Note: the PDK is modified. The flow below ran on IHP SG13G2 with a modified .lib file, in which the cells' delays, pin capacitances and power were randomly rescaled. The results are therefore not those of the original IHP SG13G2. The other PDK files (.lef, .gds, wire RC) are unchanged.

File: src/rtl/mem_access_stage_pkg.sv
// -----------------------------------------------------------------------------
// mem_access_stage_pkg
// Shared encodings for the memory-access stage: memory-operation codes, FSM
// state codes, logic-level names and small decode helpers.
// No ports (package).
// -----------------------------------------------------------------------------
package mem_access_stage_pkg;

    localparam logic LOW  = 1'b0;
    localparam logic HIGH = 1'b1;

    // Memory-operation codes carried on ex_mem_op; code 3 decodes as MEM_NONE.
    localparam logic [1:0] MEM_NONE  = 2'd0;
    localparam logic [1:0] MEM_LOAD  = 2'd1;
    localparam logic [1:0] MEM_STORE = 2'd2;

    typedef enum logic [1:0] {
        ST_IDLE   = 2'd0,
        ST_ACCESS = 2'd1,
        ST_RETIRE = 2'd2
    } state_e;

    // True for the two codes that touch data memory.
    function automatic logic is_mem_op(input logic [1:0] op);
        return (op == MEM_LOAD) || (op == MEM_STORE);
    endfunction

    // Word accesses need the two low address bits clear.
    function automatic logic is_misaligned(input logic [1:0] addr_lsb);
        return (addr_lsb != 2'b00);
    endfunction

endpackage

File: src/rtl/mem_access_stage_timer.sv
// -----------------------------------------------------------------------------
// mem_wait_timer
// Counts cycles spent waiting for a memory acknowledge.
//   clk, reset : clock, asynchronous active-high reset
//   clear      : zero the count (entry into the access state)
//   en         : count this cycle (waiting, no acknowledge seen)
//   expired    : this enabled cycle is the TIMEOUT-th wait cycle
// -----------------------------------------------------------------------------
module mem_wait_timer
    import mem_access_stage_pkg::*;
#(
    parameter int TIMEOUT = 255
) (
    input  logic clk,
    input  logic reset,
    input  logic clear,
    input  logic en,
    output logic expired
);

    localparam int CNT_W = $clog2(TIMEOUT + 1);
    localparam logic [CNT_W-1:0] LAST_CNT = CNT_W'(TIMEOUT - 1);
    localparam logic [CNT_W-1:0] MAX_CNT  = CNT_W'(TIMEOUT);

    logic [CNT_W-1:0] count_r;

    // Expiry is flagged during the cycle whose increment makes the count reach
    // TIMEOUT, so the request is high for exactly TIMEOUT cycles.
    assign expired = en && (count_r == LAST_CNT);

    // Wait counter: clear has priority, saturates at TIMEOUT.
    always_ff @(posedge clk or posedge reset) begin
        if (reset) begin
            count_r <= {CNT_W{1'b0}};
        end else if (clear) begin
            count_r <= {CNT_W{1'b0}};
        end else if (en && (count_r != MAX_CNT)) begin
            count_r <= count_r + {{(CNT_W-1){1'b0}}, 1'b1};
        end else begin
            count_r <= count_r;
        end
    end

endmodule

File: src/rtl/mem_access_stage.sv
// -----------------------------------------------------------------------------
// mem_access_stage
// Memory-access pipeline stage downstream of the ALU. Latches one record,
// performs at most one load/store over a req/ack handshake (with timeout),
// and emits a one-cycle writeback record.
//   clk, reset            : clock, asynchronous active-high reset
//   ex_valid / ex_ready   : upstream handshake (ex_ready decodes state only)
//   ex_alu_result         : address for memory ops, writeback data otherwise
//   ex_store_data         : store data
//   ex_mem_op             : NONE / LOAD / STORE (3 treated as NONE)
//   ex_wb_en, ex_rd       : writeback control
//   dmem_req/we/addr/wdata: memory request, held until ack or timeout
//   dmem_ack, dmem_rdata  : memory completion, read data valid with ack
//   wb_valid/en/rd/data   : registered one-cycle writeback record
//   mem_err               : sticky misalign/timeout flag, cleared by reset
// -----------------------------------------------------------------------------
module mem_access_stage
    import mem_access_stage_pkg::*;
#(
    parameter int DATA_W  = 32,
    parameter int REG_W   = 5,
    parameter int TIMEOUT = 255
) (
    input  logic              clk,
    input  logic              reset,
    input  logic              ex_valid,
    output logic              ex_ready,
    input  logic [DATA_W-1:0] ex_alu_result,
    input  logic [DATA_W-1:0] ex_store_data,
    input  logic [1:0]        ex_mem_op,
    input  logic              ex_wb_en,
    input  logic [REG_W-1:0]  ex_rd,
    output logic              dmem_req,
    output logic              dmem_we,
    output logic [DATA_W-1:0] dmem_addr,
    output logic [DATA_W-1:0] dmem_wdata,
    input  logic              dmem_ack,
    input  logic [DATA_W-1:0] dmem_rdata,
    output logic              wb_valid,
    output logic              wb_en,
    output logic [REG_W-1:0]  wb_rd,
    output logic [DATA_W-1:0] wb_data,
    output logic              mem_err
);

    state_e state_r;

    logic accept_s;
    logic mem_op_s;
    logic misaligned_s;
    logic start_access_s;
    logic wait_en_s;
    logic expired_s;

    assign ex_ready = (state_r != ST_ACCESS);

    // Decode of the incoming record and the handshake.
    always_comb begin
        accept_s       = LOW;
        mem_op_s       = LOW;
        misaligned_s   = LOW;
        start_access_s = LOW;
        wait_en_s      = LOW;
        if (ex_valid && (state_r != ST_ACCESS)) begin
            accept_s = HIGH;
        end else begin
            accept_s = LOW;
        end
        mem_op_s       = is_mem_op(ex_mem_op);
        misaligned_s   = mem_op_s && is_misaligned(ex_alu_result[1:0]);
        start_access_s = accept_s && mem_op_s && !misaligned_s;
        if (state_r == ST_ACCESS) begin
            wait_en_s = !dmem_ack;
        end else begin
            wait_en_s = LOW;
        end
    end

    mem_wait_timer #(
        .TIMEOUT (TIMEOUT)
    ) u_timer (
        .clk     (clk),
        .reset   (reset),
        .clear   (start_access_s),
        .en      (wait_en_s),
        .expired (expired_s)
    );

    // Stage FSM with all registered outputs.
    always_ff @(posedge clk or posedge reset) begin
        if (reset) begin
            state_r    <= ST_IDLE;
            dmem_req   <= LOW;
            dmem_we    <= LOW;
            dmem_addr  <= {DATA_W{1'b0}};
            dmem_wdata <= {DATA_W{1'b0}};
            wb_valid   <= LOW;
            wb_en      <= LOW;
            wb_rd      <= {REG_W{1'b0}};
            wb_data    <= {DATA_W{1'b0}};
            mem_err    <= LOW;
        end else begin
            case (state_r)
                ST_IDLE, ST_RETIRE: begin
                    if (accept_s) begin
                        wb_rd   <= ex_rd;
                        wb_data <= ex_alu_result;
                        if (!mem_op_s) begin
                            wb_en    <= ex_wb_en;
                            wb_valid <= HIGH;
                            state_r  <= ST_RETIRE;
                        end else if (misaligned_s) begin
                            wb_en    <= LOW;
                            wb_valid <= HIGH;
                            mem_err  <= HIGH;
                            state_r  <= ST_RETIRE;
                        end else begin
                            // Stores never write a register.
                            wb_en      <= (ex_mem_op == MEM_LOAD) ? ex_wb_en : LOW;
                            wb_valid   <= LOW;
                            dmem_req   <= HIGH;
                            dmem_we    <= (ex_mem_op == MEM_STORE);
                            dmem_addr  <= ex_alu_result;
                            dmem_wdata <= ex_store_data;
                            state_r    <= ST_ACCESS;
                        end
                    end else begin
                        wb_valid <= LOW;
                        state_r  <= ST_IDLE;
                    end
                end
                ST_ACCESS: begin
                    // An ack in the final wait cycle still completes the access.
                    if (dmem_ack) begin
                        if (!dmem_we) begin
                            wb_data <= dmem_rdata;
                        end else begin
                            wb_data <= wb_data;
                        end
                        dmem_req <= LOW;
                        dmem_we  <= LOW;
                        wb_valid <= HIGH;
                        state_r  <= ST_RETIRE;
                    end else if (expired_s) begin
                        dmem_req <= LOW;
                        dmem_we  <= LOW;
                        wb_en    <= LOW;
                        wb_valid <= HIGH;
                        mem_err  <= HIGH;
                        state_r  <= ST_RETIRE;
                    end else begin
                        wb_valid <= LOW;
                        state_r  <= ST_ACCESS;
                    end
                end
                default: begin
                    dmem_req <= LOW;
                    wb_valid <= LOW;
                    state_r  <= ST_IDLE;
                end
            endcase
        end
    end

endmodule

File: config.mk
export PLATFORM = ihp-sg13g2
export DESIGN_NAME = mem_access_stage
export DESIGN_NICKNAME = d
export VERILOG_FILES = /design/src/rtl/mem_access_stage_pkg.sv /design/src/rtl/mem_access_stage_timer.sv /design/src/rtl/mem_access_stage.sv
export SDC_FILE = /design/constraint.sdc
export NUM_CORES = 1
export LEC_CHECK = 0
export ABC_AREA = 1
export BUFFER_PORTS_ARGS = -buffer_cell sg13g2_buf_4
export CORE_UTILIZATION = 54
export CTS_CLUSTER_SIZE = 7
export DETAILED_ROUTE_END_ITERATION = 10
export LIB_FILES = /design/modified/sg13g2_stdcell_typ_1p20V_25C.lib
export PLACE_DENSITY_LB_ADDON = 0.3
export SETUP_SLACK_MARGIN = 0.1
export SYNTH_ARGS = -nofsm -noshare
export SYNTH_HDL_FRONTEND = slang
export SYNTH_SLANG_ARGS = --single-unit
File: constraint.sdc
create_clock -name clk -period 4.9 [get_ports clk]
set_input_delay 0.98 -clock clk [delete_from_list [all_inputs] [get_ports clk]]
set_output_delay 0.98 -clock clk [all_outputs]
set_load 0.03 [all_outputs]
File: ihp-sg13g2_excerpts/config.mk
# Excerpt of ihp-sg13g2/config.mk
# The design's config.mk overrides what is set with ?=.
export DONT_USE_CELLS += \
sg13g2_lgcp_1 \
sg13g2_sighold \
sg13g2_slgcp_1 \
sg13g2_dfrbp_2
export CORE_MARGIN ?= 17.5
export PLACE_DENSITY ?= 0.65
export MIN_ROUTING_LAYER    ?= Metal2
export MAX_ROUTING_LAYER    ?= Metal5
File: ihp-sg13g2_excerpts/tech.lef
# Excerpt of ihp-sg13g2/lef/sg13g2_tech.lef
LAYER Metal2
  TYPE ROUTING ;
  DIRECTION VERTICAL ;
  PITCH 0.48 ;
  WIDTH 0.20 ;
END Metal2
LAYER Metal3
  TYPE ROUTING ;
  DIRECTION HORIZONTAL ;
  PITCH 0.42 ;
  WIDTH 0.20 ;
END Metal3
LAYER Metal4
  TYPE ROUTING ;
  DIRECTION VERTICAL ;
  PITCH 0.48 ;
  WIDTH 0.20 ;
END Metal4
LAYER Metal5
  TYPE ROUTING ;
  DIRECTION HORIZONTAL ;
  PITCH 0.42 ;
  WIDTH 0.20 ;
END Metal5
# Excerpt of ihp-sg13g2/lef/sg13g2_stdcell.lef
SITE CoreSite
  CLASS CORE ;
  SIZE 0.48 BY 3.78 ;
END CoreSite
File: ihp-sg13g2_excerpts/setRC.tcl
# Excerpt of ihp-sg13g2/setRC.tcl
# kohm/um and pF/um, for estimates until the routed wires are extracted.
set_layer_rc -layer Metal2 -resistance 2.53519E-03 -capacitance 1.69121E-04
set_layer_rc -layer Metal3 -resistance 1.54329E-03 -capacitance 1.82832E-04
set_layer_rc -layer Metal4 -resistance 6.31424E-04 -capacitance 1.66454E-04
set_layer_rc -layer Metal5 -resistance 6.84051E-04 -capacitance 8.57431E-05
set_wire_rc -signal -resistance 2.07259E-03 -capacitance 1.73072E-04
set_wire_rc -clock -resistance 2.48603E-03 -capacitance 1.44812E-04
File: ihp-sg13g2_excerpts/modified/cells.lib
/* modified .lib (not the original values) */
/* An excerpt, not the whole library; the values are the modified ones that the flow read. Cells:
   for some kinds of gate, the type with the most total area after synthesis of the first run. It
   also covers part of the worst setup path after layout of the first run. Some of that path's arcs
   have their delay table, with only the index points near the path's slews and loads. Where several
   tables fit an arc's edges, the slowest sets its delay; tables that set no delay on this path are
   left out. The other tables are samples, cut to their first index points. Other cells, attributes
   and tables are omitted. */
/* /design/modified/sg13g2_stdcell_typ_1p20V_25C.lib (modified) */
library (sg13g2_stdcell_typ_1p20V_25C) {
  delay_model : table_lookup;
  capacitive_load_unit (1,pf);
  leakage_power_unit : "1pW";
  time_unit : "1ns";
  voltage_unit : "1V";
  nom_voltage : 1.2;
  power_lut_template (POWER_7x7ds1) {
    variable_1 : input_transition_time;
    variable_2 : total_output_net_capacitance;
  }
  lu_table_template (TIMING_DELAY_7x7ds1) {
    variable_1 : input_net_transition;
    variable_2 : total_output_net_capacitance;
  }
  power_lut_template (passive_POWER_7x1ds1) {
    variable_1 : input_transition_time;
  }
  cell (sg13g2_a21oi_1) {
    area : 9.072;
    cell_leakage_power : 84.713;
    pin (Y) {
      direction : "output";
      function : "!((A1*A2)+B1)";
      timing () {
        related_pin : "A1";
        timing_sense : negative_unate;
        timing_type : combinational;
        cell_rise (TIMING_DELAY_7x7ds1) {
          index_1 ("0.0186, 0.0966");
          index_2 ("0.001, 0.0234");
          values ( \
            "0.0558231, 0.212657", \
            "0.0864509, 0.251283" \
          );
        }
      }
    }
    pin (A1) {
      direction : "input";
      capacitance : 0.00289336;
      rise_capacitance : 0.00286648;
      fall_capacitance : 0.00292024;
    }
    pin (A2) {
      direction : "input";
      capacitance : 0.00292751;
      rise_capacitance : 0.00297199;
      fall_capacitance : 0.00288303;
    }
    pin (B1) {
      direction : "input";
      capacitance : 0.00276316;
      rise_capacitance : 0.00283085;
      fall_capacitance : 0.00269548;
    }
  }
  cell (sg13g2_and2_1) {
    area : 9.072;
    cell_leakage_power : 78.4377;
    pin (X) {
      direction : "output";
      function : "(A*B)";
      timing () {
        related_pin : "A";
        timing_sense : positive_unate;
        timing_type : combinational;
        cell_rise (TIMING_DELAY_7x7ds1) {
          index_1 ("0.0186, 0.0966, 0.174");
          index_2 ("0.001, 0.0234");
          values ( \
            "0.0411044, 0.0837508", \
            "0.0610621, 0.104312", \
            "0.0741588, 0.117921" \
          );
        }
      }
    }
    pin (A) {
      direction : "input";
      capacitance : 0.00330533;
      rise_capacitance : 0.00330768;
      fall_capacitance : 0.00330296;
    }
    pin (B) {
      direction : "input";
      capacitance : 0.00329696;
      rise_capacitance : 0.00336635;
      fall_capacitance : 0.00322756;
    }
  }
  cell (sg13g2_buf_1) {
    area : 7.2576;
    pin (X) {
      direction : "output";
      function : "A";
      timing () {
        related_pin : "A";
        timing_sense : positive_unate;
        timing_type : combinational;
        cell_rise (TIMING_DELAY_7x7ds1) {
          index_1 ("0.0186, 0.0966, 0.174, 0.3294");
          index_2 ("0.039, 0.0648, 0.108");
          values ( \
            "0.120757, 0.175422, 0.266736", \
            "0.146585, 0.201164, 0.292618", \
            "0.162901, 0.217572, 0.308904", \
            "0.187101, 0.241526, 0.33275" \
          );
        }
      }
    }
    pin (A) {
      direction : "input";
      capacitance : 0.00203705;
      rise_capacitance : 0.00206346;
      fall_capacitance : 0.00201065;
    }
  }
  cell (sg13g2_buf_8) {
    area : 23.5872;
    cell_leakage_power : 332.491;
    pin (X) {
      direction : "output";
      function : "A";
    }
    pin (A) {
      direction : "input";
      capacitance : 0.0077092;
      rise_capacitance : 0.00783797;
      fall_capacitance : 0.00758045;
    }
  }
  cell (sg13g2_dfrbpq_1) {
    area : 48.9888;
    cell_leakage_power : 280.784;
    pin (Q) {
      direction : "output";
      function : "IQ";
      timing () {
        related_pin : "CLK";
        timing_sense : non_unate;
        timing_type : rising_edge;
        cell_rise (TIMING_DELAY_7x7ds1) {
          index_1 ("0.0186, 0.0966");
          index_2 ("0.001, 0.0234");
          values ( \
            "0.0969134, 0.137365", \
            "0.120207, 0.161015" \
          );
        }
      }
    }
    pin (CLK) {
      direction : "input";
      capacitance : 0.00354519;
      rise_capacitance : 0.00380077;
      fall_capacitance : 0.00324701;
      internal_power () {
        rise_power (passive_POWER_7x1ds1) {
          index_1 ("0.0186, 0.0966");
          values ( \
            "0.0130352, 0.0125794" \
          );
        }
      }
    }
    pin (D) {
      direction : "input";
      capacitance : 0.00181711;
      rise_capacitance : 0.0018042;
      fall_capacitance : 0.00183004;
    }
    pin (RESET_B) {
      direction : "input";
      capacitance : 0.00651092;
      rise_capacitance : 0.00652364;
      fall_capacitance : 0.00650033;
    }
    ff (IQ,IQN) {
      clear : "RESET_B'";
      clocked_on : "CLK";
      next_state : "D";
    }
  }
  cell (sg13g2_inv_1) {
    area : 5.4432;
    cell_leakage_power : 49.7725;
    pin (Y) {
      direction : "output";
      function : "!(A)";
      timing () {
        related_pin : "A";
        timing_sense : negative_unate;
        timing_type : combinational;
        cell_rise (TIMING_DELAY_7x7ds1) {
          index_1 ("0.0186, 0.0966");
          index_2 ("0.001, 0.0234");
          values ( \
            "0.0180969, 0.0747093", \
            "0.0350534, 0.112094" \
          );
        }
      }
    }
    pin (A) {
      direction : "input";
      capacitance : 0.00301082;
      rise_capacitance : 0.00306516;
      fall_capacitance : 0.0029565;
    }
  }
  cell (sg13g2_mux2_1) {
    area : 18.144;
    cell_leakage_power : 238.949;
    pin (X) {
      direction : "output";
      function : "(!S*A0)+(S*A1)";
      timing () {
        related_pin : "S";
        timing_sense : negative_unate;
        timing_type : combinational;
        when : "(A0 * !A1)";
        cell_fall (TIMING_DELAY_7x7ds1) {
          index_1 ("0.0966, 0.174, 0.3294");
          index_2 ("0.001, 0.0234, 0.039");
          values ( \
            "0.115235, 0.159458, 0.183745", \
            "0.129488, 0.173633, 0.198019", \
            "0.149934, 0.194141, 0.218461" \
          );
        }
      }
      internal_power () {
        related_pin : "S";
        rise_power (POWER_7x7ds1) {
          index_1 ("0.0186, 0.0966, 0.174");
          index_2 ("0.001, 0.0234");
          values ( \
            "0.00980291, 0.010214", \
            "0.00970426, 0.0100945", \
            "0.00967057, 0.00998431" \
          );
        }
      }
    }
    pin (A0) {
      direction : "input";
      capacitance : 0.00369813;
      rise_capacitance : 0.0037546;
      fall_capacitance : 0.00364165;
    }
    pin (A1) {
      direction : "input";
      capacitance : 0.00383653;
      rise_capacitance : 0.00389278;
      fall_capacitance : 0.00378029;
    }
    pin (S) {
      direction : "input";
      capacitance : 0.00671691;
      rise_capacitance : 0.00677846;
      fall_capacitance : 0.00665536;
    }
  }
  cell (sg13g2_nand2_1) {
    area : 7.2576;
    cell_leakage_power : 43.0602;
    pin (Y) {
      direction : "output";
      function : "!(A*B)";
      timing () {
        related_pin : "A";
        timing_sense : negative_unate;
        timing_type : combinational;
        cell_rise (TIMING_DELAY_7x7ds1) {
          index_1 ("0.0186, 0.0966");
          index_2 ("0.001, 0.0234");
          values ( \
            "0.0199918, 0.0764371", \
            "0.0384609, 0.113971" \
          );
        }
      }
    }
    pin (A) {
      direction : "input";
      capacitance : 0.00268391;
      rise_capacitance : 0.00272271;
      fall_capacitance : 0.00264512;
    }
    pin (B) {
      direction : "input";
      capacitance : 0.00276965;
      rise_capacitance : 0.00287931;
      fall_capacitance : 0.00265999;
    }
  }
  cell (sg13g2_nor2_1) {
    area : 7.2576;
    cell_leakage_power : 61.3634;
    pin (Y) {
      direction : "output";
      function : "!(A+B)";
    }
    pin (A) {
      direction : "input";
      capacitance : 0.00343597;
      rise_capacitance : 0.00340376;
      fall_capacitance : 0.00346817;
    }
    pin (B) {
      direction : "input";
      capacitance : 0.00329854;
      rise_capacitance : 0.00338183;
      fall_capacitance : 0.00321523;
    }
  }
  cell (sg13g2_nor2b_2) {
    area : 12.7008;
    pin (Y) {
      direction : "output";
      function : "!(A+!B_N)";
      timing () {
        related_pin : "A";
        timing_sense : negative_unate;
        timing_type : combinational;
        cell_fall (TIMING_DELAY_7x7ds1) {
          index_1 ("0.0186, 0.0966, 0.174, 0.3294");
          index_2 ("0.001, 0.0468, 0.078");
          values ( \
            "0.0152397, 0.057921, 0.0853412", \
            "0.0298646, 0.0930331, 0.122684", \
            "0.0375602, 0.119438, 0.154088", \
            "0.0470212, 0.159029, 0.203238" \
          );
        }
      }
    }
    pin (A) {
      direction : "input";
      capacitance : 0.00640896;
      rise_capacitance : 0.00658562;
      fall_capacitance : 0.00623232;
    }
    pin (B_N) {
      direction : "input";
      capacitance : 0.00302893;
      rise_capacitance : 0.00307927;
      fall_capacitance : 0.00297859;
    }
  }
  cell (sg13g2_o21ai_1) {
    area : 9.072;
    cell_leakage_power : 73.4512;
    pin (Y) {
      direction : "output";
      function : "!((A1+A2)*B1)";
      timing () {
        related_pin : "A1";
        timing_sense : negative_unate;
        timing_type : combinational;
        cell_rise (TIMING_DELAY_7x7ds1) {
          index_1 ("0.0186, 0.0966");
          index_2 ("0.001, 0.0234, 0.039");
          values ( \
            "0.0561469, 0.187847, 0.278027", \
            "0.0800926, 0.215067, 0.305484" \
          );
        }
      }
      internal_power () {
        related_pin : "B1";
        rise_power (POWER_7x7ds1) {
          index_1 ("0.0186, 0.0966");
          index_2 ("0.001, 0.0234, 0.039");
          values ( \
            "0.001519, 0.00197964, 0.0019728", \
            "0.00138144, 0.00176794, 0.00180289" \
          );
        }
      }
    }
    pin (A1) {
      direction : "input";
      capacitance : 0.00310183;
      rise_capacitance : 0.00318705;
      fall_capacitance : 0.00301661;
    }
    pin (A2) {
      direction : "input";
      capacitance : 0.00307335;
      rise_capacitance : 0.00324534;
      fall_capacitance : 0.00290137;
    }
    pin (B1) {
      direction : "input";
      capacitance : 0.00295286;
      rise_capacitance : 0.00303565;
      fall_capacitance : 0.00287007;
    }
  }
  cell (sg13g2_xnor2_1) {
    area : 14.5152;
    cell_leakage_power : 161.657;
    pin (Y) {
      direction : "output";
      function : "!(A^B)";
      timing () {
        related_pin : "A";
        timing_sense : non_unate;
        timing_type : combinational;
        cell_rise (TIMING_DELAY_7x7ds1) {
          index_1 ("0.0186, 0.0966");
          index_2 ("0.001, 0.0234");
          values ( \
            "0.0429729, 0.147268", \
            "0.0647309, 0.172681" \
          );
        }
      }
    }
    pin (A) {
      direction : "input";
      capacitance : 0.00713967;
      rise_capacitance : 0.00718182;
      fall_capacitance : 0.00709752;
    }
    pin (B) {
      direction : "input";
      capacitance : 0.00646215;
      rise_capacitance : 0.0064892;
      fall_capacitance : 0.0064351;
    }
  }
}
Results with the modified .lib:
### After elaboration in Yosys (flattened, before gate mapping)

Cells that the tools add are included.

* input bits: 108
* bits in registers: 116
* latch bits: 0
* word-level logic and storage cells: 92
* bits in writable memories: 0
* memories: 0
* bits in read-only memories: 0
* output and inout port bits: 107

* eq/ne operators: 16
* mux-type cells: 42
* div/mod/pow operators: 0
* magnitude comparators: 0
* shift operators: 0
* reduce and logical (&&, ||, !) cells: 21
* bitwise logic cells: 1
* add/sub/neg operators: 1
* multiply operators: 0

Operator list (number)
* $mux W32: 3
* $pmux W32 S2: 1
* $mux W1: 25
* $mux W8: 2
* $ne A2 B2 Y1 const B: 8
* $reduce_and A4 Y1: 4
* $mux W2: 5
* $pmux W1 S2: 5
* $add A8 B1 Y8 const B: 1
* $eq A8 B8 Y1 const B: 1
* $ne A8 B8 Y1 const B: 1
* $logic_and A1 B1 Y1: 6
* $reduce_and A6 Y1: 1
* $reduce_bool A2 Y1: 3
* $reduce_and A5 Y1: 1
* $eq A2 B1 Y1 const B: 2
* $eq A2 B2 Y1 const B: 2
* $pmux W2 S2: 1
* $ne A3 B3 Y1 const B: 1
* $logic_not A1 Y1: 2
* $logic_not A2 Y1: 1
* $ne A2 B1 Y1 const B: 1
* $reduce_and A2 Y1: 1
* $reduce_or A2 Y1: 1
* other kinds (2): 2

### Logic depth before layout (Yosys ltp)

Gate-level depths: netlist of the first run.

* depth after elaboration: 7
* depth in mapped cells: 9
* depth with buffers taken out: 8

### By module

A second synthesis of the first run with hierarchy kept.

* cell total of the unflattened synthesis: 636
* area, all modules: 9743.3 µm²

By module, submodules not included
* mem_access_stage: times used 1, cells an instance 573, area each 8903.3 µm², sequential area each 5241.8 µm²
* mem_wait_timer: times used 1, cells an instance 63, area each 840.1 µm², sequential area each 391.9 µm²

### Least setup slack after synthesis of the first run

Ideal clock, no wire load.

* path type: input to register
* start point: input ex_alu_result[0]
* end point: register dmem_addr[10]
* required time: 4828 ps
* library setup time: 72 ps
* buffers on the path: 3
* stages on the path: 7
* data arrival time: 1466 ps
* setup slack: 3362 ps
* path through: nor2_1 > nor2b_2 > nand2_1 > buf_2 > buf_8 > buf_8 > mux2_1

* longest elaborated chain between the ends: 4

RTL lines
* start, declared: line mem_access_stage.sv:28 `input logic [DATA_W-1:0] ex_alu_result,`
* $reduce_bool A2 Y1: line mem_access_stage_pkg.sv:30 `return (addr_lsb != 2'b00);`
* $logic_and A1 B1 Y1: line mem_access_stage.sv:70 `misaligned_s = mem_op_s && is_misaligned(ex_alu_result[1:0]);`
* $not A1 Y1 (no source line)
* $reduce_and A4 Y1 (no source line)
* end signal, assigned: line mem_access_stage.sv:95 `dmem_addr <= {DATA_W{1'b0}};`
* end signal, assigned: line mem_access_stage.sv:123 `dmem_addr <= ex_alu_result;`
* end, declared: line mem_access_stage.sv:35 `output logic [DATA_W-1:0] dmem_addr,`

Every way passes these cells.
A chain may end at the register's enable or synchronous reset.

### Worst setup path after layout of the first run

* start point: input ex_mem_op[0]
* end point: register dmem_addr[21]

* longest elaborated chain between the ends: 5
* elaborated cells on any way between the ends: 6
* those cells by class: 2 x eq/ne; 1 x bitwise; 3 x reduce/logical

RTL lines
* start, declared: line mem_access_stage.sv:30 `input logic [1:0] ex_mem_op,`
* $eq A2 B1 Y1 / $eq A2 B2 Y1 (equally long branches): line mem_access_stage_pkg.sv:25 `return (op == MEM_LOAD) || (op == MEM_STORE);`
* $logic_or A1 B1 Y1 (*): line mem_access_stage_pkg.sv:25
* $logic_and A1 B1 Y1: line mem_access_stage.sv:70
* $not A1 Y1 (no source line)
* $reduce_and A4 Y1 (no source line) (*)

Every way passes the cells marked *; elsewhere a longest branch is shown, timed or not.

### The excerpt's cells in the synthesized netlist of the first run

Instances and area
* dfrbpq_1: number 115, area of all instances 5633.7 µm²
* mux2_1: number 67, area of all instances 1215.6 µm²
* o21ai_1: number 69, area of all instances 626.0 µm²
* nand2_1: number 67, area of all instances 486.3 µm²
* buf_8: number 5, area of all instances 117.9 µm²
* inv_1: number 17, area of all instances 92.5 µm²
* xnor2_1: number 5, area of all instances 72.6 µm²
* nor2_1: number 9, area of all instances 65.3 µm²
* and2_1: number 3, area of all instances 27.2 µm²
* buf_1: number 3, area of all instances 21.8 µm²
* a21oi_1: number 2, area of all instances 18.1 µm²
* nor2b_2: number 1, area of all instances 12.7 µm²
* types not in the excerpt (15): number 73, area of all instances 754.8 µm²
* total: number 436, area of all instances 9144.6 µm²

### Worst setup path after layout of the first run, arc by arc

Loads are pin plus wire capacitance. Wire resistance can move a delay away from a plain table lookup.

* path type: input to register
* input arrival: 0.9800 ns

Arc by arc
* buf_4: arc A->X, edge in and out rise->rise, input wire delay 0.0000 ns, input slew 0.0001 ns, output load 0.0177 pF, arc delay 0.0566 ns
* xnor2_1: arc A->Y, edge in and out rise->rise, input wire delay 0.0002 ns, input slew 0.0253 ns, output load 0.0170 pF, arc delay 0.1197 ns
* nor2b_2: arc A->Y, edge in and out rise->fall, input wire delay 0.0002 ns, input slew 0.1298 ns, output load 0.0147 pF, arc delay 0.0544 ns
* nand2_1: arc A->Y, edge in and out fall->rise, input wire delay 0.0001 ns, input slew 0.0373 ns, output load 0.0229 pF, arc delay 0.0839 ns
* buf_1: arc A->X, edge in and out rise->rise, input wire delay 0.0003 ns, input slew 0.0906 ns, output load 0.0408 pF, arc delay 0.1479 ns
* buf_1: arc A->X, edge in and out rise->rise, input wire delay 0.0008 ns, input slew 0.1302 ns, output load 0.0669 pF, arc delay 0.2121 ns
* buf_1: arc A->X, edge in and out rise->rise, input wire delay 0.0010 ns, input slew 0.2099 ns, output load 0.0406 pF, arc delay 0.1712 ns
* buf_1: arc A->X, edge in and out rise->rise, input wire delay 0.0010 ns, input slew 0.1300 ns, output load 0.0591 pF, arc delay 0.1955 ns
* mux2_1: arc S->X, edge in and out rise->fall, input wire delay 0.0014 ns, input slew 0.1863 ns, output load 0.0037 pF, arc delay 0.1365 ns

* data arrival time: 2.1630 ns
* required time: 5.1198 ns
* setup slack: 2.9568 ns

Results with the modified .lib:
==> results of run 1 <==
-- critical path: stages --
cell     delay [ns]
buf_4          0.06
xnor2_1        0.12
nor2b_2        0.05
nand2_1        0.08
buf_1          0.15
buf_1          0.21
buf_1          0.17
buf_1          0.20
mux2_1         0.14
-- metal layers --
layer	global-route usage	part of all wire	vias to the layer above
Metal1	-	-	2150
Metal2	0.280	0.55	1916
Metal3	0.157	0.42	92
Metal4	0	0.024	2
Metal5	0	0.00028	-
-- flip-flops by register name, summed over array words and instances, names as in the netlist --
name	flops
dmem_addr	32
wb_rd	5
wb_data	32
u_timer.count_r	8
dmem_req	1
wb_en	1
dmem_we	1
mem_err	1
state_r	2
dmem_wdata	32
-- logic make-up after synthesis --
kind of cell / Yosys count / share of synthesized area
XOR/XNOR: 7 / 0.0111
buffers and inverters: 45 / 0.0520
AO/OA/AOI/OAI: 72 / 0.0720
flip-flops: 115 / 0.616
multiplexers: 67 / 0.133
AND/OR/NAND/NOR: 130 / 0.116
-- through the flow --
stage,worst slack (ns),cell area [µm²],cells,util
after detailed placement,2.65,12300,677,0.737
after global routing,2.87,13300,739,0.799
after global placement,2.70,12300,677,0.737
after floorplan,1.72,9140,436,-
after CTS,2.96,13300,739,0.799
final,2.96,13300,739,0.799
-- synthesized netlist by cell type --
library cell	number
a21oi_1	2
a21oi_2	1
and2_1	3
buf_1	3
buf_16	1
buf_2	11
buf_4	5
buf_8	5
dfrbpq_1	115
inv_1	17
inv_2	2
inv_4	1
mux2_1	67
nand2_1	67
nand2_2	3
nand2b_1	26
nand3_1	9
nand3b_1	1
nand4_1	1
nor2_1	9
nor2_2	2
nor2b_1	6
nor2b_2	1
nor3_1	2
o21ai_1	69
xnor2_1	5
xor2_1	2
-- where the power goes --
group	total, mW	internal (mW)	switching [mW]
Combinational	0.654	0.343	0.311
Clock	0.971	0.658	0.312
Sequential	1.84	1.77	0.0749
-- worst min-delay path by stage --
| stage | startpoint | endpoint | slack [ns] | depth (start not counted) |
|---|---|---|---|---|
| 2_1_floorplan | u_timer.count_r[7]$_DFFE_PP0P_ | u_timer.count_r[7]$_DFFE_PP0P_ | 0.19 | 2 |
| 4_1_cts | dmem_addr[1]$_DFFE_PP0P_ | dmem_addr[1]$_DFFE_PP0P_ | 0.18 | 1 |
| 3_5_place_dp | dmem_addr[0]$_DFFE_PP0P_ | dmem_addr[0]$_DFFE_PP0P_ | 0.17 | 1 |
| 3_3_place_gp | dmem_addr[0]$_DFFE_PP0P_ | dmem_addr[0]$_DFFE_PP0P_ | 0.17 | 1 |
| 6_report | dmem_addr[1]$_DFFE_PP0P_ | dmem_addr[1]$_DFFE_PP0P_ | 0.18 | 1 |
| 5_1_grt | dmem_addr[1]$_DFFE_PP0P_ | dmem_addr[1]$_DFFE_PP0P_ | 0.18 | 1 |
-- layout make-up --
type / count / area share
clock buffer: 62 / 0.0785
inverter: 20 / 0.00886
multi-input combinational: 276 / 0.228
sequential: 115 / 0.423
timing repair buffer: 266 / 0.262
==> out/qor.yml, run 1 <==
numCtsBuffers: 49
tightest_slew_ns: 0.301
wl_metal4_um: 520
dpl.hpwl_um: 16900
crit_fanout: 8
skew_ns: 0.00765
clock_latency_ns: 0.30
antenna_found_initial: 0
syn_area_mm2: 0.00914
drtIter0Drc: 167
io_buffers: 214
ys_types: 27
seq_area_frac_synth: 0.616
drive_gt1_frac: 0.387
startpoint: "ex_mem_op[0]"
clockBufferDepth: 3
crit_end: "dmem_addr[21]$_DFFE_PP0P_"
dr.pass1.iters: 4
worstHoldPathType: "flop to flop"
fp.dieH_um: 165
grt_pass1_vias: 4416
syn_inst: 436
metal3WireLength_um: 8930
max-slew-margin-rel: 0.880
maxCapViolations: 0
finalHoldViolCount: 0
rows: 34
syn-num-nets: 544
cts_tree: "built"
synth.largest_area_cell: "dfrbpq_1"
gr-total-overflow: 0
totalWireLength_um: 21200
io_pins: 215
tns_ns: 0
initial_core_util: 0.549
area_growth_pct: 45.6
cts_resized: 0
rr_worst_depth: 11
antenna_cells: 0
fillers: 598
p_leak_nw: 243
criticalPathCategory: "input port to flop"
postCtsSetupRepairBufs: 0
post_drt_via_cell_ratio: 5.63
failed_checks: "fanout limit"
path_clk_slew_ns: 0.03
start_kind: "input port"
place.gp.congestion: 0.583
vias: 4160
root_buffer: "buf_4"
antenna_left: 0
rsz0062_at_grt: "false"
final_common_cell: "buf_4"
grt_max_degree: 17
gr-usage-all-layers: 0.106
post-route-min-period_ns: 1.94
final_cell_mix: "buf_4, dfrbpq_1, o21ai_1"
ys_ff_latch: 115
die_x_um: 165
tap_cells: 0
r2r_end: "wb_data[20]$_DFFE_PP0P_"
nets: 836
fp.dieArea_mm2: 0.0273
timing.rr.start: "state_r[0]$_DFF_PP0_"
finalPower_mw: 3.47
yosysWarnings: 1
drv_fanout: 1
cp.required_ns: 5.12
setup_viol: 0
p_per_area_mw_per_mm2: 260
ys_top_cells_by_area: "dfrbpq_1, mux2_1, o21ai_1, nand2_1, nand2b_1"
drt-metal2-wl_um: 11800
cts_hold_buf: 0
slew_viol_final: 0
whs_ns: 0.177
reg2reg_slack_ns: 3.65
core_mm2: 0.0167
wl_per_cell_um: 28.7
grt_first_pass_wirelength_um: 32100
postSynthAreaPerCell_um2: 21.0
max_freq_mhz: 515
seq_area_mm2: 0.00563
ir_drop_uv: 3620
cts_sinks: 115
multi_input_area_mm2: 0.00304
cp-end-kind: "flop"
arrival_ns: 2.16
htree_levels: 5
netlist.area_leader.share: 0.616
period_share: 0.397
drc: 0
status: "complete, but fails checks"
(Power assumes the default switching activity.)
==> inputs of run 2 (changes only) <==
- ABC_AREA: 1 -> 0
- CORE_UTILIZATION: 54 -> 49
- clock period: 4.9 -> 1.9 ns (I/O delays scaled with it)
Results with the modified .lib:
==> run 2 against run 1 <==
Against the previous run:
- worst setup slack got worse by 2.2 ns
- total power rose to 2.7 times the previous value
- die area rose by 6.2%
- largest power group unchanged
- the run still ends with fanout limit unresolved
==> out/qor.yml, run 2 <==
totalWireLength_um: 21400
yosysMostFrequentCell: "mux2_1"
tap_cells: 0
post-route-min-period_ns: 1.19
io_pins: 215
cts_hold_buf: 0
gr-usage-all-layers: 0.100
synth_comb_area_leader: "multiplexers"
clockBufferDepth: 3
fillers: 715
grt_first_pass_wirelength_um: 31600
skew_ns: 0.00614
path_clk_slew_ns: 0.03
maxCapViolations: 0
postCtsSetupRepairBufs: 0
syn-num-nets: 452
fp.dieArea_mm2: 0.0289
dpl.hpwl_um: 16900
gr-total-overflow: 0
syn_area_mm2: 0.00895
clock_latency_ns: 0.30
hold_start: "dmem_addr[1]$_DFFE_PP0P_"
worstHoldPathType: "flop to flop"
synth-xor-area-share: 0.00162
whs_endpoint: "dmem_addr[1]$_DFFE_PP0P_"
ys_top_cells_by_count: "mux2_1, dfrbpq_1, buf_2, inv_1, o21ai_1"
area_growth_pct: 48.0
drv_fanout: 1
start_kind: "flop"
setup_viol: 0
cts_tree: "built"
status: "complete, but fails checks"
multi_input_area_mm2: 0.00308
utilization: 0.742
ys.flop_type: "dfrbpq_1"
drc: 0
root_buffer: "buf_4"
cts_resized: 0
seq_area_mm2: 0.00563
cp.required_ns: 2.13
antenna_left: 0
htree_levels: 5
tightest_slew_ns: 0.357
final_cell_mix: "buf_4, mux2_1, dfrbpq_1"
max-slew-margin-rel: 0.858
max_freq_mhz: 842
synth_compound_area_frac: 0.0231
drive_gt1_frac: 0.443
failed_checks: "fanout limit"
synth-simple-area-share: 0.0479
die_x_um: 170
syn_inst: 344
ys_types: 29
rows: 35
synth.largest_area_cell: "dfrbpq_1"
crit_fanout: 8
holdPathStages: 1
criticalPathCategory: "flop to flop"
fp.dieH_um: 170
drtIter0Drc: 129
p_sw_mw: 1.90
final_common_cell: "buf_4"
yosysWarnings: 1
metal3WireLength_um: 8380
arrival_ns: 1.42
slew_viol_final: 0
wl_metal4_um: 470
cp-end-kind: "flop"
p_per_area_mw_per_mm2: 697
antenna_cells: 0
grt_pass1_vias: 4049
finalHoldViolCount: 0
rr_worst_depth: 6
grt_max_degree: 17
internal-power_mw: 7.33
cts_sinks: 115
post_drt_via_cell_ratio: 5.76
place.gp.congestion: 0.517
clkPwrFrac: 0.274
rsz0062_at_grt: "false"
nets: 742
dr.pass1.iters: 4
ys_top_cells_by_area: "dfrbpq_1, mux2_1, buf_2, o21ai_1, a21oi_1"
r2r_end: "wb_data[11]$_DFFE_PP0P_"
period_share: 0.625
top_regs: "dmem_addr (32), dmem_wdata (32), wb_data (32)"
initial_core_util: 0.501
postSynthAreaPerCell_um2: 26.0
swShare: 0.206
seq_area_frac_synth: 0.630
seqPwrFrac: 0.526
tns_ns: 0
finalPower_mw: 9.23
io_buffers: 214
reg2reg_slack_ns: 0.71
vias: 3716
p_leak_nw: 312
wl_per_cell_um: 33.2
numCtsBuffers: 49
ys_ff_latch: 115
synthMuxAreaShare: 0.272
core_mm2: 0.0178
antenna_found_initial: 0
drt-metal2-wl_um: 12500
startpoint: "state_r[0]$_DFF_PP0_"
ir_drop_uv: 10300
combPwrFrac: 0.200
timing.rr.start: "state_r[0]$_DFF_PP0_"
netlist.area_leader.share: 0.630
## run 2: worst max path at each step
stage | endpoint | slack [ns]
floorplan | dmem_addr[0]$_DFFE_PP0P_ | 0.34
global placement | dmem_addr[27]$_DFFE_PP0P_ | 0.52
detailed placement | dmem_addr[12]$_DFFE_PP0P_ | 0.51
CTS | wb_data[19]$_DFFE_PP0P_ | 0.71
global route | wb_data[18]$_DFFE_PP0P_ | 0.61
finish | wb_data[11]$_DFFE_PP0P_ | 0.71
## run 2: cells by family (layout without fill, tap and decap cells)
family | Yosys count | in the layout
AO/OA/AOI/OAI | 21 | 21
multiplexers | 134 | 134
XOR/XNOR | 1 | 1
flip-flops | 115 | 115
AND/OR/NAND/NOR | 45 | 45
buffers and inverters | 28 | 329
## run 2: worst max-delay path, stage by stage, from the launching register on
cell,delay (ns)
dfrbpq_1,0.14
nor2b_2,0.15
inv_2,0.11
o21ai_1,0.24
buf_2,0.19
buf_2,0.16
mux2_1,0.13
## run 2: cell type report
| type | count | area share |
|---|---|---|
| clock buffers | 62 | 0.0789 |
| repair buffers | 256 | 0.258 |
| multi-input cells | 201 | 0.233 |
| flip-flops and latches | 115 | 0.425 |
| inverters | 11 | 0.00480 |
## run 2: layer usage
layer   track usage  vias to the layer above  part of all wire
Metal5            0                        -           0.00028
Metal2        0.273                     1749              0.59
Metal1            -                     1913                 -
Metal3        0.139                       52              0.39
Metal4      0.00299                        2             0.022
## run 2: power by group through the flow
stage | Sequential, mW | Combinational (mW) | Clock [mW]
finish | 4.86 | 1.85 | 2.53
global route | 4.90 | 1.93 | 2.68
CTS | 4.86 | 1.87 | 2.55
detailed placement | 4.88 | 1.86 | 0
global placement | 4.88 | 1.83 | 0
floorplan | 5.30 | 0.454 | 0
## run 2: metrics by stage
step                cell area [µm²]  setup slack (ns)  hold WS, ns  std cells
floorplan                      8950             0.339        0.195        344
global placement              12200             0.523        0.163        583
detailed placement            12200             0.510        0.169        583
CTS                           13200             0.711        0.174        645
global route                  13200             0.606        0.175        645
finish                        13200             0.713        0.174        645
==> inputs of run 3 (changes only) <==
- CORE_UTILIZATION: 49 -> 45
- clock period: 1.9 -> 1 ns (I/O delays scaled with it)
Results with the modified .lib:
==> run 3 against run 2 <==
Against the previous run:
- the run still ends with fanout limit unresolved
- final cell count increased by 2.5%
- worst hold slack got worse by 0.099 ns
- non-clock buffer count grew 16
- highest routed layer is now Metal4
==> out/qor.yml, run 3 (synthesis results as in run 2) <==
cp.required_ns: 0.80
ir_drop_uv: 15000
clockBufferDepth: 3
start_kind: "flop"
p_leak_nw: 355
htree_levels: 5
drc: 0
initial_core_util: 0.468
crit_fanout: 8
fp.dieArea_mm2: 0.0310
fillers: 741
dpl.hpwl_um: 17100
gr-usage-all-layers: 0.0954
dr.pass1.iters: 4
max_freq_mhz: 1170
dp_slack_ns: 0.0971
criticalPathCategory: "flop to output pin"
seqPwrFrac: 0.448
grt_pass1_vias: 4140
slew_viol_final: 0
grt_max_degree: 17
drtIter0Drc: 202
metal3WireLength_um: 8650
swShare: 0.193
layout_setup_ws_ns: 0.148
drive_gt1_frac: 0.463
cts_sinks: 115
wl_metal4_um: 248
path_clk_slew_ns: 0.02
skew_ns: 0.0108
p_sw_mw: 3.98
fp.dieH_um: 176
maxCapViolations: 0
drt-metal2-wl_um: 13200
gr-total-overflow: 0
top_regs: "dmem_addr (32), dmem_wdata (32), wb_data (32)"
antenna_cells: 0
drv_fanout: 1
multi_input_area_mm2: 0.00308
area_growth_pct: 57.4
tns_ns: 0
clkPwrFrac: 0.380
tap_cells: 0
final_common_cell: "buf_4"
post-route-min-period_ns: 0.852
final_cell_mix: "buf_4, mux2_1, dfrbpq_1"
die_x_um: 176
post_drt_via_cell_ratio: 5.80
grt_first_pass_wirelength_um: 32600
place.gp.congestion: 0.502
antenna_left: 0
clock_latency_ns: 0.26
period_share: 0.852
combPwrFrac: 0.173
nets: 758
p_per_area_mw_per_mm2: 1460
io_pins: 215
top_layer_used: "Metal4"
core_mm2: 0.0191
tightest_slew_ns: 0.215
finalHoldViolCount: 0
rows: 36
setup_viol: 0
io_buffers: 214
seq_area_mm2: 0.00564
cts_hold_buf: 0
failed_checks: "fanout limit"
arrival_ns: 0.65
totalWireLength_um: 22100
antenna_found_initial: 0
vias: 3832
rsz0062_at_grt: "false"
cts_tree: "built"
worstHoldPathType: "input port to flop"
internal-power_mw: 16.7
wl_per_cell_um: 33.5
max-slew-margin-rel: 0.914
numCtsBuffers: 49
status: "complete, but fails checks"
root_buffer: "buf_8"
cp-end-kind: "output pin"
## run 3: changes by cell type in the layout (fill, tap and decap cells not counted), sizes merged
| cell | before | now |
|---|---|---|
| buf | 318 | 334 |
## run 3: repair_timing
action / CTS / global route
endpoints found under the hold margin: 0 / 0
setup buffers: 0 / 7
gates cloned: 0 / 0
gates resized for setup: 5 / 4
endpoints found under the setup margin: 2 / 14
pin swaps: 0 / 3
## run 3: routing by layer
layer,vias to the layer above,global-route usage
Metal1,1944,-
Metal2,1821,0.263
Metal3,67,0.134
Metal4,0,0
Metal5,-,0
## run 3: metrics by stage
stage               std cells  power, mW  hold slack (ns)  cell area, µm²  utilization
global route              661       21.2           0.0245           14100        0.736
detailed placement        592       12.8            0.164           12300        0.643
global placement          592       12.8            0.162           12300        0.643
CTS                       654       20.7           0.0638           14000        0.733
finish                    661       20.6           0.0750           14100        0.736
floorplan                 344       10.9            0.195            8950            -
## run 3: final timing paths
kind / start / endpoint / slack, ns / cells after the start
max in group asynchronous: reset / wb_rd[3]$_DFFE_PP0P_ / 0.56 / 4
worst max register to register: state_r[0]$_DFF_PP0_ / wb_data[12]$_DFFE_PP0P_ / 0.17 / 6
worst min-delay path: ex_store_data[31] / dmem_wdata[31]$_DFFE_PP0P_ / 0.07 / 2
min in group asynchronous: reset / mem_err$_DFFE_PP0P_ / 0.13 / 2
worst max-delay path: state_r[0]$_DFF_PP0_ / ex_ready / 0.15 / 4
worst min register to register: dmem_addr[0]$_DFFE_PP0P_ / dmem_addr[0]$_DFFE_PP0P_ / 0.17 / 1
## run 3: cell type report
class,count,share of cell area
Clock buffer,62,0.120
Multi-Input combinational cell,201,0.219
Inverter,11,0.00502
Timing Repair Buffer,272,0.256
Sequential cell,115,0.400
## run 3: critical path, stage by stage, from the launching register on
cell and delay (ns):
dfrbpq_2 0.12, nor2b_2 0.10, inv_4 0.05, buf_8 0.07, buf_4 0.07
## run 3: power groups by stage
| stage | clock network (mW) | registers (mW) | logic [mW] |
|---|---|---|---|
| after CTS | 7.87 | 9.25 | 3.60 |
| final | 7.83 | 9.24 | 3.56 |
| after global routing | 8.13 | 9.32 | 3.73 |
| after floorplan | 0 | 10.1 | 0.863 |
| after detailed placement | 0 | 9.27 | 3.57 |
| after global placement | 0 | 9.25 | 3.53 |
